==> config.mk <==
export PLATFORM = ihp-sg13g2
export DESIGN_NAME = btn_debounce_intr_flat
export DESIGN_NICKNAME = d
export VERILOG_FILES = /design/src/rtl/btn_debounce_intr_if.sv /design/src/rtl/btn_debounce_intr.sv /design/src/flat_wrapper.sv
export SDC_FILE = /design/constraint.sdc
export NUM_CORES = 1
export LEC_CHECK = 0
export BUFFER_PORTS_ARGS = -buffer_cell sg13g2_buf_2
export CORE_MARGIN = 20
export CORE_UTILIZATION = 45
export CTS_CLUSTER_DIAMETER = 80
export DETAILED_ROUTE_END_ITERATION = 10
export PLACE_DENSITY = 0.67
export SLEW_MARGIN = 20
export SYNTH_ARGS = -nofsm -noshare
export SYNTH_HDL_FRONTEND = slang
export SYNTH_SLANG_ARGS = --single-unit
==> constraint.sdc <==
create_clock -name CLK -period 1.2 [get_ports CLK]
set_clock_uncertainty 0.05 [all_clocks]
set_input_delay 0.12 -clock CLK [delete_from_list [all_inputs] [get_ports CLK]]
set_output_delay 0.12 -clock CLK [all_outputs]
set_load 0.02 [all_outputs]
==> src/rtl/btn_debounce_intr_if.sv <==
// rtl/btn_debounce_intr_if.sv - button conditioner signal bundle
interface btn_debounce_intr_if;
  logic       BTN_IN;
  logic       CLR_COUNT;
  logic       LEVEL_OUT;
  logic       PULSE_OUT;
  logic [7:0] PRESS_COUNT;

  // Wrapper / stimulus side
  modport master (
    output BTN_IN,
    output CLR_COUNT,
    input  LEVEL_OUT,
    input  PULSE_OUT,
    input  PRESS_COUNT
  );

  // Conditioner side
  modport slave (
    input  BTN_IN,
    input  CLR_COUNT,
    output LEVEL_OUT,
    output PULSE_OUT,
    output PRESS_COUNT
  );
endinterface

==> src/rtl/btn_debounce_intr.sv <==
// rtl/btn_debounce_intr.sv - push-button synchroniser, debouncer, one-shot and press counter
module btn_debounce_intr #(
  parameter int DEBOUNCE_CYCLES = 500000,
  parameter int ONESHOT_CYCLES  = 4,
  parameter int CNT_W           = $clog2(DEBOUNCE_CYCLES)
) (
  input  logic                CLK,
  input  logic                RESET,
  btn_debounce_intr_if.slave  bus
);

  localparam int PCNT_W = $clog2(ONESHOT_CYCLES + 1);
  localparam logic [CNT_W-1:0]  DCNT_LAST = CNT_W'(DEBOUNCE_CYCLES - 1);
  localparam logic [PCNT_W-1:0] PCNT_LOAD = PCNT_W'(ONESHOT_CYCLES);

  typedef enum logic [1:0] {
    IDLE,
    WAIT_PRESS,
    PRESSED,
    WAIT_RELEASE
  } state_t;

  state_t             state_q, state_d;
  logic [CNT_W-1:0]   dcnt_q, dcnt_d;
  logic               accept;
  logic               sync1_q, btn_s;
  logic [PCNT_W-1:0]  pcnt_q;
  logic               pulse_q;
  logic               level_q;
  logic [7:0]         count_q;

  // Two-stage synchroniser; only btn_s is seen by the debouncer
  always_ff @(posedge CLK) begin
    if (RESET) begin
      sync1_q <= 1'b0;
      btn_s   <= 1'b0;
    end else begin
      sync1_q <= bus.BTN_IN;
      btn_s   <= sync1_q;
    end
  end

  // Debounce state and stability counter registers
  always_ff @(posedge CLK) begin
    if (RESET) begin
      state_q <= IDLE;
      dcnt_q  <= '0;
    end else begin
      state_q <= state_d;
      dcnt_q  <= dcnt_d;
    end
  end

  // Next-state: a level change is accepted only after an unbroken stable run
  always_comb begin
    state_d = state_q;
    dcnt_d  = dcnt_q;
    accept  = 1'b0;
    case (state_q)
      IDLE: begin
        if (btn_s) begin
          state_d = WAIT_PRESS;
          dcnt_d  = '0;
        end
      end
      WAIT_PRESS: begin
        if (!btn_s) begin
          state_d = IDLE;
        end else if (dcnt_q == DCNT_LAST) begin
          state_d = PRESSED;
          accept  = 1'b1;
        end else begin
          dcnt_d = dcnt_q + CNT_W'(1);
        end
      end
      PRESSED: begin
        if (!btn_s) begin
          state_d = WAIT_RELEASE;
          dcnt_d  = '0;
        end
      end
      WAIT_RELEASE: begin
        // A bounce back high during release is still the same press
        if (btn_s) begin
          state_d = PRESSED;
        end else if (dcnt_q == DCNT_LAST) begin
          state_d = IDLE;
        end else begin
          dcnt_d = dcnt_q + CNT_W'(1);
        end
      end
      default: state_d = IDLE;
    endcase
  end

  // One-shot: reload on accept (extends a running pulse), else count down
  always_ff @(posedge CLK) begin
    if (RESET) begin
      pcnt_q  <= '0;
      pulse_q <= 1'b0;
    end else begin
      if (accept) begin
        pcnt_q <= PCNT_LOAD;
      end else if (pcnt_q != '0) begin
        pcnt_q <= pcnt_q - PCNT_W'(1);
      end
      pulse_q <= (pcnt_q != '0);
    end
  end

  // Debounced level, registered from state so it rises with the pulse
  always_ff @(posedge CLK) begin
    if (RESET) begin
      level_q <= 1'b0;
    end else begin
      level_q <= (state_q == PRESSED) || (state_q == WAIT_RELEASE);
    end
  end

  // Press counter; clear takes priority over a same-edge accept
  always_ff @(posedge CLK) begin
    if (RESET) begin
      count_q <= '0;
    end else if (bus.CLR_COUNT) begin
      count_q <= '0;
    end else if (accept) begin
      count_q <= count_q + 8'd1;
    end
  end

  assign bus.LEVEL_OUT   = level_q;
  assign bus.PULSE_OUT   = pulse_q;
  assign bus.PRESS_COUNT = count_q;

endmodule

==> src/flat_wrapper.sv <==
// flat-port wrapper written by rule: the top's interface ports become plain ports
module btn_debounce_intr_flat 
#(
  parameter int DEBOUNCE_CYCLES = 500000,
  parameter int ONESHOT_CYCLES  = 4,
  parameter int CNT_W           = $clog2(DEBOUNCE_CYCLES)
)
  (CLK, RESET, bus_BTN_IN, bus_CLR_COUNT, bus_LEVEL_OUT, bus_PULSE_OUT, bus_PRESS_COUNT);
  btn_debounce_intr_if bus_i ();
  input  logic CLK;
  input  logic RESET;
  input wire logic [$bits(bus_i.BTN_IN)-1:0] bus_BTN_IN;
  input wire logic [$bits(bus_i.CLR_COUNT)-1:0] bus_CLR_COUNT;
  output wire logic [$bits(bus_i.LEVEL_OUT)-1:0] bus_LEVEL_OUT;
  output wire logic [$bits(bus_i.PULSE_OUT)-1:0] bus_PULSE_OUT;
  output wire logic [$bits(bus_i.PRESS_COUNT)-1:0] bus_PRESS_COUNT;
  assign bus_i.BTN_IN = bus_BTN_IN;
  assign bus_i.CLR_COUNT = bus_CLR_COUNT;
  assign bus_LEVEL_OUT = bus_i.LEVEL_OUT;
  assign bus_PULSE_OUT = bus_i.PULSE_OUT;
  assign bus_PRESS_COUNT = bus_i.PRESS_COUNT;
  btn_debounce_intr #(.DEBOUNCE_CYCLES(DEBOUNCE_CYCLES), .ONESHOT_CYCLES(ONESHOT_CYCLES), .CNT_W(CNT_W)) u_core (.CLK(CLK), .RESET(RESET), .bus(bus_i));
endmodule
==> impl_metrics.csv, run 1 <==
group,metric,value,unit
finish,synthToLayoutAreaGrowth,31.40,%
route,drt-wirelength-per-cell,17.83,µm
die,io_pins,14,
sta,final-setup-viol-count,8,
die,floorplan.initialDensity,48.67,%
logic_synthesis,synth_sequential_area_ratio,53.73,%
sta,final_number_of_max_transition_violations,0,
finish,n_antenna_cell,0,
route,drt_drc_violations_left,0,
hold_path,worst_hold_path.num_cells,3,
grt,antenna_found_initial,0,
run,drv.max_cap_violation_count,0,
placement,dp_wirelength,3.907,mm
setup_path,cp_data_required_time,1.26,ns
hold_path,min_delay_path_class,"in -> reg",
die,placeableCoreArea,6744,µm²
sta,max_fanout_violation_count,0,
logic_synthesis,synthesis.area_per_instance,17.84,µm²
grt,global_route.usage.total,4.964,%
logic_synthesis,post_synth_instance_area,3282,µm²
route,routed_via_density,5.119,
logic_synthesis,syn_inst,184,
setup_path,critPathKind,"reg -> reg",
sta,timing_hold_violations_final,0,
logic_synthesis,area_share_of_the_leading_cell_type_in_the_synthesized_netlist,53.73,%
sta,final_critical_path_time_including_i_o_delays_and_setup,1.240,ns
die,dieArea,15730,µm²
sta,worst_slack,-0.04042,ns
route,number_of_nets_with_antenna_violations_after_detailed_routing,0,
hold_path,min-delay-start,"bus_CLR_COUNT",
clock_network,worstSkewPairLatency,0.23,ns
sta,tightestPinTransition,0.1601,ns
pwr,vdd_ir_drop_max,0.004685,V
finish,final_cell_mix,"sg13g2_buf_1, sg13g2_tiehi, sg13g2_dfrbpq_1, sg13g2_buf_2, sg13g2_nor2_1",
logic_synthesis,synthDominantAreaCellType,"sg13g2_dfrbpq_1",
die,die_h,125.4,µm
finish,fin_area,4313,µm²
sta,post-route-period-util,103.4,%
status,run_status,"finished, violations left",
route,detail_route.wirelength.metal2,3.087,mm
finish,proportion_of_layout_cells_with_a_drive_suffix_above_1,23.05,%
grt,first_pass_grt_wire_length,8.733,mm
sta,max_freq,806.2,MHz
placement,gp_congestion,0.4832,
route,total_metal3_wirelength_after_detailed_routing,2.156,mm
clock_network,total_cts_buffers,9,
die,row_count,21,
clock_network,cts.sinks,36,
grt,grt_max_degree,9,
pwr,power.density_cell_area,534.7,nW/µm²
finish,post-route-util,63.95,%
route,num_vias,1510,
logic_synthesis,synth_seq_cells,36,
setup_path,worst_ep_arrival_time,1.30,ns
sta,grt_setup_unrepaired,"yes",
clock_network,worst_setup_hold_path_clk_slew,0.04,ns
setup_path,reg2reg_from,"u_core.dcnt_q[5]$_SDFFE_PP0P_",
placement,placed_cell_area,3879,µm²
grt,grt_pass1_vias,1571,
setup_path,timing.reg2reg.setup_slack,-0.04,ns
hold_path,timing.hold.worst_endpoint,"u_core.bus.PRESS_COUNT[4]$_SDFFE_PP0P_",
die,horizontal_extent_of_the_die,125.4,µm
setup_path,number_of_cells_on_the_worst_reg_to_reg_path,7,
logic_synthesis,yosysWarnings,1,
finish,fin_nets,294,
pwr,total_leakage_power,169.2,nW
setup_path,timing.critical_path.to_type,"flop",
route,routed_wirelength,5.260,mm
route,metal4_length,17,µm
logic_synthesis,synth.distinct_cells,28,
logic_synthesis,synth_top_area_cells,"sg13g2_dfrbpq_1, sg13g2_xor2_1, sg13g2_nor2_1, sg13g2_a21oi_1, sg13g2_o21ai_1",
route,number_of_search_and_repair_iterations_in_the_first_detailed_routing_pass,4,
clock_network,cts_htree_levels,3,
setup_path,crit_fanout,4,
die,tap-cell-count,0,
setup_path,r2r_end,"u_core.bus.PRESS_COUNT[6]$_SDFFE_PP0P_",
grt,globalRoute.totalOverflow,0,
clock_network,clock_tree_from_tritoncts,"built",
setup_path,start_kind,"flop",
clock_network,clk_path_buf_depth,2,
route,first_iter_violations,86,
clock_network,cts-root-buf,"sg13g2_buf_4",
status,failed_checks,"negative setup slack",
finish,filler_cell_count,359,
sta,maxSlewHeadroom,93.61,%
placement,port_buffers,13,
## stage by stage
| step | worst slack (ns) | instances | hold slack (ns) | TNS (ns) | power [mW] |
|---|---|---|---|---|---|
| 2_1_floorplan | -0.02656 | 219 | 0.1601 | -0.09278 | 1.705 |
| 3_3_place_gp | -0.03956 | 263 | 0.1985 | -0.1390 | 1.724 |
| 3_5_place_dp | -0.05079 | 263 | 0.2014 | -0.3091 | 1.724 |
| 4_1_cts | -0.04176 | 287 | 0.1348 | -0.1965 | 2.323 |
| 5_1_grt | -0.1089 | 295 | 0.1350 | -1.857 | 2.386 |
| 6_report | -0.04042 | 295 | 0.1398 | -0.1459 | 2.306 |
## layer usage
| metal | vias up | share of wire [%] | global-route usage [%] |
|---|---|---|---|
| Metal1 | 845 | - | - |
| Metal2 | 657 | 59 | 12.90 |
| Metal3 | 8 | 41 | 7.616 |
| Metal4 | 0 | 0.32 | 0 |
| Metal5 | - | 0 | 0 |
## worst max-delay path by stage
| stage | from | end | cells past startpoint |
|---|---|---|---|
| 2_1_floorplan | u_core.dcnt_q[15]$_SDFFE_PP0P_ | u_core.bus.PRESS_COUNT[7]$_SDFFE_PP0P_ | 5 |
| 3_3_place_gp | u_core.dcnt_q[3]$_SDFFE_PP0P_ | u_core.dcnt_q[2]$_SDFFE_PP0P_ | 7 |
| 3_5_place_dp | u_core.dcnt_q[3]$_SDFFE_PP0P_ | u_core.dcnt_q[2]$_SDFFE_PP0P_ | 7 |
| 4_1_cts | u_core.dcnt_q[5]$_SDFFE_PP0P_ | u_core.bus.PRESS_COUNT[7]$_SDFFE_PP0P_ | 6 |
| 5_1_grt | u_core.dcnt_q[17]$_SDFFE_PP0P_ | u_core.dcnt_q[1]$_SDFFE_PP0P_ | 7 |
| 6_report | u_core.dcnt_q[5]$_SDFFE_PP0P_ | u_core.bus.PRESS_COUNT[6]$_SDFFE_PP0P_ | 7 |
## worst max-delay path, cell delays in order, from the launching register on
cell and delay, ns:
sg13g2_dfrbpq_2 0.19, sg13g2_nor4_2 0.14, sg13g2_nand4_1 0.13, sg13g2_buf_4 0.12, sg13g2_or4_1 0.26, sg13g2_buf_1 0.09, sg13g2_o21ai_1 0.08, sg13g2_a21oi_1 0.07
## flip-flops by register name, indices dropped and copies added (netlist names)
signal                  cells
u_core.dcnt_q              19
u_core.bus.PRESS_COUNT      8
u_core.bus.PULSE_OUT        1
u_core.btn_s                1
u_core.sync1_q              1
u_core.pcnt_q               3
u_core.bus.LEVEL_OUT        1
u_core.state_q              2
## repair_timing
item | 4_1_cts | 5_1_grt
gates cloned | 0 | 0
hold endpoints to repair | 1 | 0
endpoints found under the setup margin | 15 | 29
gates resized for setup | 10 | 22
setup buffers | 6 | 8
hold buffers | 2 | 0
pin swaps | 8 | 13
## area by class of cell
type	count	area, µm²	share of cell area [%]
repair buffers	68	640.5	14.85
tie cells	36	261.3	6.058
multi-input cells	134	1435	33.28
clock inverters	4	21.77	0.5048
inverters	5	27.22	0.6310
clock buffers	12	152.4	3.534
flip-flops and latches	36	1774	41.14
## logic make-up (layout without fill, tap and decap cells)
logic type | after synthesis | in the layout | share of synthesized area [%]
buf+inv | 13 | 89 | 3.593
compound gates | 28 | 28 | 7.850
flops | 36 | 36 | 53.73
xor+xnor | 18 | 18 | 7.960
simple gates | 88 | 88 | 26.64
other cells | 1 | 36 | 0.2211
## power breakdown
part / switching, mW / internal [mW]
combinational: 0.0423 / 0.0239
sequential: 0.00606 / 1.64
clock: 0.281 / 0.312
total: 0.330 / 1.98
## synthesized netlist by cell type
library cell	number
sg13g2_a21o_1	1
sg13g2_a21oi_1	14
sg13g2_and2_1	6
sg13g2_and3_1	2
sg13g2_and4_1	4
sg13g2_buf_1	6
sg13g2_buf_8	2
sg13g2_dfrbpq_1	36
sg13g2_inv_1	5
sg13g2_nand2_1	12
sg13g2_nand2b_1	3
sg13g2_nand3_1	10
sg13g2_nand3b_1	1
sg13g2_nand4_1	8
sg13g2_nor2_1	19
sg13g2_nor2b_1	5
sg13g2_nor3_1	2
sg13g2_nor3_2	1
sg13g2_nor4_1	2
sg13g2_nor4_2	2
sg13g2_o21ai_1	13
sg13g2_or2_1	1
sg13g2_or3_1	3
sg13g2_or3_2	6
sg13g2_or4_1	1
sg13g2_tiehi	1
sg13g2_xnor2_1	7
sg13g2_xor2_1	11
Power figures use the tool's default switching activity.
==> run 2: changes to the inputs <==
- CELL_PAD_IN_SITES_DETAIL_PLACEMENT: default -> 0
- CELL_PAD_IN_SITES_GLOBAL_PLACEMENT: default -> 1
- CORE_MARGIN: 20 -> default
- CORE_UTILIZATION: 45 -> 43
- PLACE_DENSITY: 0.67 -> default
- PLACE_DENSITY_LB_ADDON: default -> 0.1
==> run 2 against run 1 <==
The flow still finishes with violations (negative setup slack). Combinational power up 7.7%. Sequential power about the same. Power about the same.
==> impl_metrics.csv, run 2 (same netlist as run 1, synthesis figures left out) <==
group,metric,value,unit
clock_network,total_cts_buffers,9,
placement,gp_congestion,0.4676,
sta,post-route-period-util,102.2,%
run,drv.max_cap_violation_count,0,
route,num_vias,1543,
clock_network,cts-root-buf,"sg13g2_buf_4",
finish,largest_register_ff_count,19,
route,routed_via_density,5.284,
setup_path,critPathKind,"reg -> reg",
setup_path,worst_ep_arrival_time,1.27,ns
status,run_status,"finished, violations left",
finish,mostFrequentLayoutCell,"sg13g2_buf_1",
route,number_of_nets_with_antenna_violations_after_detailed_routing,0,
route,routed_wirelength,5.429,mm
route,first_iter_violations,69,
setup_path,reg2reg_from,"u_core.dcnt_q[12]$_SDFFE_PP0P_",
clock_network,cts.sinks,36,
sta,final_critical_path_time_including_i_o_delays_and_setup,1.226,ns
clock_network,cts_htree_levels,3,
hold_path,min_delay_path_class,"in -> reg",
setup_path,timing.critical_path.to_type,"flop",
finish,proportion_of_layout_cells_with_a_drive_suffix_above_1,22.26,%
die,horizontal_extent_of_the_die,122.4,µm
route,drt_drc_violations_left,0,
route,drt-wirelength-per-cell,18.59,µm
sta,max_fanout_violation_count,0,
sta,grt_setup_unrepaired,"yes",
status,failed_checks,"negative setup slack",
grt,grt_pass1_vias,1515,
pwr,total_leakage_power,198.4,nW
die,row_count,22,
finish,synthToLayoutAreaGrowth,31.40,%
die,floorplan.initialDensity,45.43,%
grt,antenna_found_initial,0,
sta,max_freq,815.6,MHz
finish,final_cell_mix,"sg13g2_buf_1, sg13g2_tiehi, sg13g2_dfrbpq_1, sg13g2_buf_2, sg13g2_nor2_1",
sta,final_number_of_max_transition_violations,0,
finish,filler_cell_count,409,
grt,globalRoute.totalOverflow,0,
clock_network,clock_tree_from_tritoncts,"built",
die,tap-cell-count,0,
route,number_of_search_and_repair_iterations_in_the_first_detailed_routing_pass,4,
die,placeableCoreArea,7225,µm²
sta,tightestPinTransition,0.1754,ns
finish,finish.cell_count_without_fillers,292,
sta,worst_slack,-0.02616,ns
pwr,power.density_cell_area,534.5,nW/µm²
placement,port_buffers,13,
die,dieArea,14970,µm²
finish,fin_nets,292,
grt,grt_max_degree,9,
setup_path,crit_fanout,5,
sta,maxSlewHeadroom,93.00,%
grt,global_route.usage.total,5.227,%
clock_network,worst_setup_hold_path_clk_slew,0.04,ns
pwr,vdd_ir_drop_max,0.005721,V
sta,final-setup-viol-count,5,
placement,dp_cells,267,
placement,pre_cts_ws,-0.03081,ns
hold_path,min-delay-start,"bus_CLR_COUNT",
setup_path,start_kind,"flop",
die,io_pins,14,
clock_network,worstSkewPairLatency,0.22,ns
sta,timing_hold_violations_final,0,
setup_path,critical_path.startpoint,"u_core.dcnt_q[12]$_SDFFE_PP0P_",
grt,first_pass_grt_wire_length,8.496,mm
finish,biggest_register,"u_core.dcnt_q",
setup_path,cp_data_required_time,1.25,ns
finish,n_antenna_cell,0,
placement,dp_wirelength,4.012,mm
clock_network,clk_path_buf_depth,2,
die,die_h,122.4,µm
## run 2: path summary, 6_finish.rpt
| kind | to | slack [ns] | cells past startpoint |
|---|---|---|---|
| worst max-delay path | u_core.bus.PRESS_COUNT[1]$_SDFFE_PP0P_ | -0.03 | 7 |
| worst min-delay path | u_core.bus.PRESS_COUNT[1]$_SDFFE_PP0P_ | 0.16 | 3 |
| worst max register to register | u_core.bus.PRESS_COUNT[1]$_SDFFE_PP0P_ | -0.03 | 7 |
| worst min register to register | u_core.btn_s$_SDFF_PP0_ | 0.21 | 1 |
## run 2: power by group
| part | switching, mW | internal (mW) | total [mW] |
|---|---|---|---|
| Combinational | 0.0447 | 0.0266 | 0.0713 |
| Sequential | 0.00610 | 1.64 | 1.65 |
| Clock | 0.284 | 0.303 | 0.587 |
## run 2: metal layers
| layer | global-route usage [%] | up-vias | wire (µm) |
|---|---|---|---|
| Metal2 | 13.54 | 662 | 3196 |
| Metal5 | 0 | - | 0 |
| Metal3 | 8.022 | 36 | 2127 |
| Metal4 | 0 | 0 | 104 |
| Metal1 | - | 845 | - |
## run 2: final cells by class
cell class              count  area, µm²  share of cell area [%]
repair buffers             66      633.2                   14.68
tie cells                  36      261.3                   6.058
clock buffers              11      145.2                   3.366
clock inverters             4      21.77                  0.5048
multi-input cells         134       1448                   33.57
flip-flops and latches     36       1776                   41.19
inverters                   5      27.22                  0.6310
## run 2: per-stage QoR
step                instance area [µm²]  hold WS, ns  util (%)  total power [mW]  setup TNS, ns
CTS                                4140       0.1580     57.31             2.316       -0.01386
global placement                   3917       0.2001     54.22             1.727       -0.05947
floorplan                          3545       0.1601         -             1.705       -0.09278
detailed placement                 3917       0.2009     54.22             1.729        -0.1407
finish                             4313       0.1615     59.69             2.305       -0.06751
global route                       4313       0.1644     59.69             2.385         -1.635
## run 2: repair_timing
item | in CTS | in global routing
resized for setup | 4 | 26
hold buffers | 2 | 0
endpoints found under the setup margin | 13 | 30
endpoints found under the hold margin | 3 | 0
setup buffers | 2 | 6
pin swaps | 8 | 17
## run 2: critical path, stage by stage (launching register included)
cell	delay [ns]
sg13g2_dfrbpq_2	0.19
sg13g2_nor4_2	0.13
sg13g2_nand4_1	0.11
sg13g2_buf_4	0.12
sg13g2_buf_8	0.08
sg13g2_or3_2	0.17
sg13g2_or3_1	0.18
sg13g2_a21oi_2	0.07
==> run 3: changes to the inputs <==
- CELL_PAD_IN_SITES_DETAIL_PLACEMENT: 0 -> default
- CELL_PAD_IN_SITES_GLOBAL_PLACEMENT: 1 -> default
- CORE_ASPECT_RATIO: default -> 0.7
- CORE_UTILIZATION: 43 -> 45
- HOLD_SLACK_MARGIN: default -> 0.12
- PLACE_DENSITY: default -> 0.67
- PLACE_DENSITY_LB_ADDON: 0.1 -> default
==> run 3 against run 2 <==
The flow still finishes with violations (negative setup slack). Combinational power grew 0.6%. Register-to-register slack hardly changed. Final area rose by 2.2%. Critical path depth unchanged. Die area shrank 2.5%. Cell count is 4.1% higher. Critical endpoint unchanged. Largest cell class unchanged. Largest power group unchanged. Highest routed layer unchanged.
==> impl_metrics.csv, run 3 (same netlist as run 1, synthesis figures left out) <==
group,metric,value,unit
clock_network,clk_path_buf_depth,2,
setup_path,worst_ep_arrival_time,1.28,ns
setup_path,critPathKind,"reg -> reg",
hold_path,worst_hold_path.num_cells,3,
die,io_pins,14,
clock_network,cts_htree_levels,3,
setup_path,timing.reg2reg.setup_slack,-0.03,ns
finish,proportion_of_layout_cells_with_a_drive_suffix_above_1,20.39,%
sta,grt_setup_unrepaired,"yes",
setup_path,r2r_end,"u_core.bus.PRESS_COUNT[1]$_SDFFE_PP0P_",
route,metal4_length,57,µm
grt,antenna_found_initial,0,
setup_path,number_of_cells_on_the_worst_reg_to_reg_path,7,
sta,final_number_of_max_transition_violations,0,
finish,mostFrequentLayoutCell,"sg13g2_buf_1",
placement,port_buffers,13,
clock_network,clock_tree_from_tritoncts,"built",
sta,tightestPinTransition,0.2152,ns
setup_path,timing.critical_path.to_type,"flop",
clock_network,total_cts_buffers,9,
placement,gp_congestion,0.4683,
finish,largest_register_ff_count,19,
finish,biggest_register,"u_core.dcnt_q",
die,horizontal_extent_of_the_die,137.1,µm
route,highest_layer,"Metal4",
route,total_metal3_wirelength_after_detailed_routing,2.580,mm
route,drt-wirelength-per-cell,18.33,µm
finish,final_cell_mix,"sg13g2_buf_1, sg13g2_tiehi, sg13g2_dfrbpq_1, sg13g2_buf_2, sg13g2_nor2_1",
die,die_h,106.5,µm
sta,post-route-period-util,102.7,%
clock_network,worstSkewPairLatency,0.23,ns
sta,timing_hold_violations_final,0,
grt,global_route.usage.total,5.603,%
route,num_vias,1545,
finish,fin_area,4407,µm²
die,floorplan.initialDensity,47.41,%
finish,synthToLayoutAreaGrowth,34.27,%
clock_network,worst_setup_hold_path_clk_slew,0.04,ns
pwr,total_leakage_power,181.8,nW
route,detail_route.wirelength.metal2,2.935,mm
pwr,power.density_cell_area,523.8,nW/µm²
finish,n_antenna_cell,0,
route,number_of_nets_with_antenna_violations_after_detailed_routing,0,
sta,setup_total_negative_slack,-0.1478,ns
setup_path,crit_fanout,5,
status,run_status,"finished, violations left",
sta,max_freq,811.3,MHz
sta,worst_slack,-0.03254,ns
sta,max_fanout_violation_count,0,
pwr,vdd_ir_drop_max,0.005847,V
sta,final_critical_path_time_including_i_o_delays_and_setup,1.233,ns
status,failed_checks,"negative setup slack",
placement,dp_wirelength,4.071,mm
clock_network,cts-root-buf,"sg13g2_buf_4",
clock_network,cts.sinks,36,
sta,maxSlewHeadroom,91.42,%
hold_path,min-delay-start,"RESET",
run,drv.max_cap_violation_count,0,
route,routed_via_density,5.082,
setup_path,start_kind,"flop",
route,routed_wirelength,5.573,mm
sta,final-setup-viol-count,11,
placement,pre_cts_ws,-0.06672,ns
die,placeableCoreArea,6924,µm²
die,row_count,18,
pwr,totalPowerFinal,2.309,mW
grt,first_pass_grt_wire_length,8.956,mm
setup_path,reg2reg_from,"u_core.dcnt_q[9]$_SDFFE_PP0P_",
placement,placed_cell_area,3945,µm²
hold_path,min_delay_path_class,"in -> reg",
die,dieArea,14590,µm²
hold_path,timing.hold.worst_endpoint,"u_core.state_q[1]$_SDFFE_PP0P_",
grt,grt_pass1_vias,1577,
route,number_of_search_and_repair_iterations_in_the_first_detailed_routing_pass,4,
grt,globalRoute.totalOverflow,0,
route,first_iter_violations,75,
finish,fin_nets,304,
setup_path,cp_data_required_time,1.25,ns
route,drt_drc_violations_left,0,
grt,grt_max_degree,9,
die,tap-cell-count,0,
[run 3: timing repair]
action	CTS	global route
setup buffers	2	15
pin swaps	2	26
hold endpoints to repair	1	0
endpoints found under the setup margin	19	28
resized for setup	6	20
hold buffers	2	0
[run 3: worst max-delay path, stage by stage (launching register included)]
cell and delay [ns]:
sg13g2_dfrbpq_1 0.19, sg13g2_nor4_2 0.14, sg13g2_nand4_1 0.12, sg13g2_buf_4 0.12, sg13g2_buf_1 0.09, sg13g2_or3_2 0.20
sg13g2_or3_1 0.13, sg13g2_a21oi_1 0.07
[run 3: worst max path at each step]
| stage | start | end | slack [ns] |
|---|---|---|---|
| 2_1_floorplan | u_core.dcnt_q[15]$_SDFFE_PP0P_ | u_core.bus.PRESS_COUNT[7]$_SDFFE_PP0P_ | -0.03 |
| 3_3_place_gp | u_core.state_q[1]$_SDFFE_PP0P_ | u_core.dcnt_q[15]$_SDFFE_PP0P_ | -0.03 |
| 3_5_place_dp | u_core.state_q[1]$_SDFFE_PP0P_ | u_core.dcnt_q[15]$_SDFFE_PP0P_ | -0.07 |
| 4_1_cts | u_core.dcnt_q[5]$_SDFFE_PP0P_ | u_core.bus.PRESS_COUNT[7]$_SDFFE_PP0P_ | -0.02 |
| 5_1_grt | u_core.dcnt_q[16]$_SDFFE_PP0P_ | u_core.dcnt_q[1]$_SDFFE_PP0P_ | -0.12 |
| 6_report | u_core.dcnt_q[9]$_SDFFE_PP0P_ | u_core.bus.PRESS_COUNT[1]$_SDFFE_PP0P_ | -0.03 |
[run 3: stage by stage]
step	hold slack [ns]	utilization, %	std cells
final	0.1407	63.65	304
after detailed placement	0.2008	56.97	270
after global routing	0.1501	63.65	304
after floorplan	0.1601	-	219
after global placement	0.1994	56.97	270
after CTS	0.1332	60.30	289
[run 3: report_power, final]
part	switching, mW	total [mW]	internal, mW
clock	0.286	0.589	0.303
sequential	0.00690	1.65	1.64
combinational	0.0439	0.0717	0.0278
[run 3: layout make-up]
cell class              instances  area [µm²]
repair buffers                 78       745.7
multi-input cells             134        1430
clock inverters                 4       21.77
inverters                       5       29.03
fillers                       351        2517
tie cells                      36       261.3
flip-flops and latches         36        1774
clock buffers                  11       145.2
[run 3: routing by layer]
layer | up-vias | GRT usage (%)
Metal3 | 13 | 9.796
Metal2 | 665 | 13.10
Metal4 | 0 | 0
Metal1 | 867 | -
Metal5 | - | 0
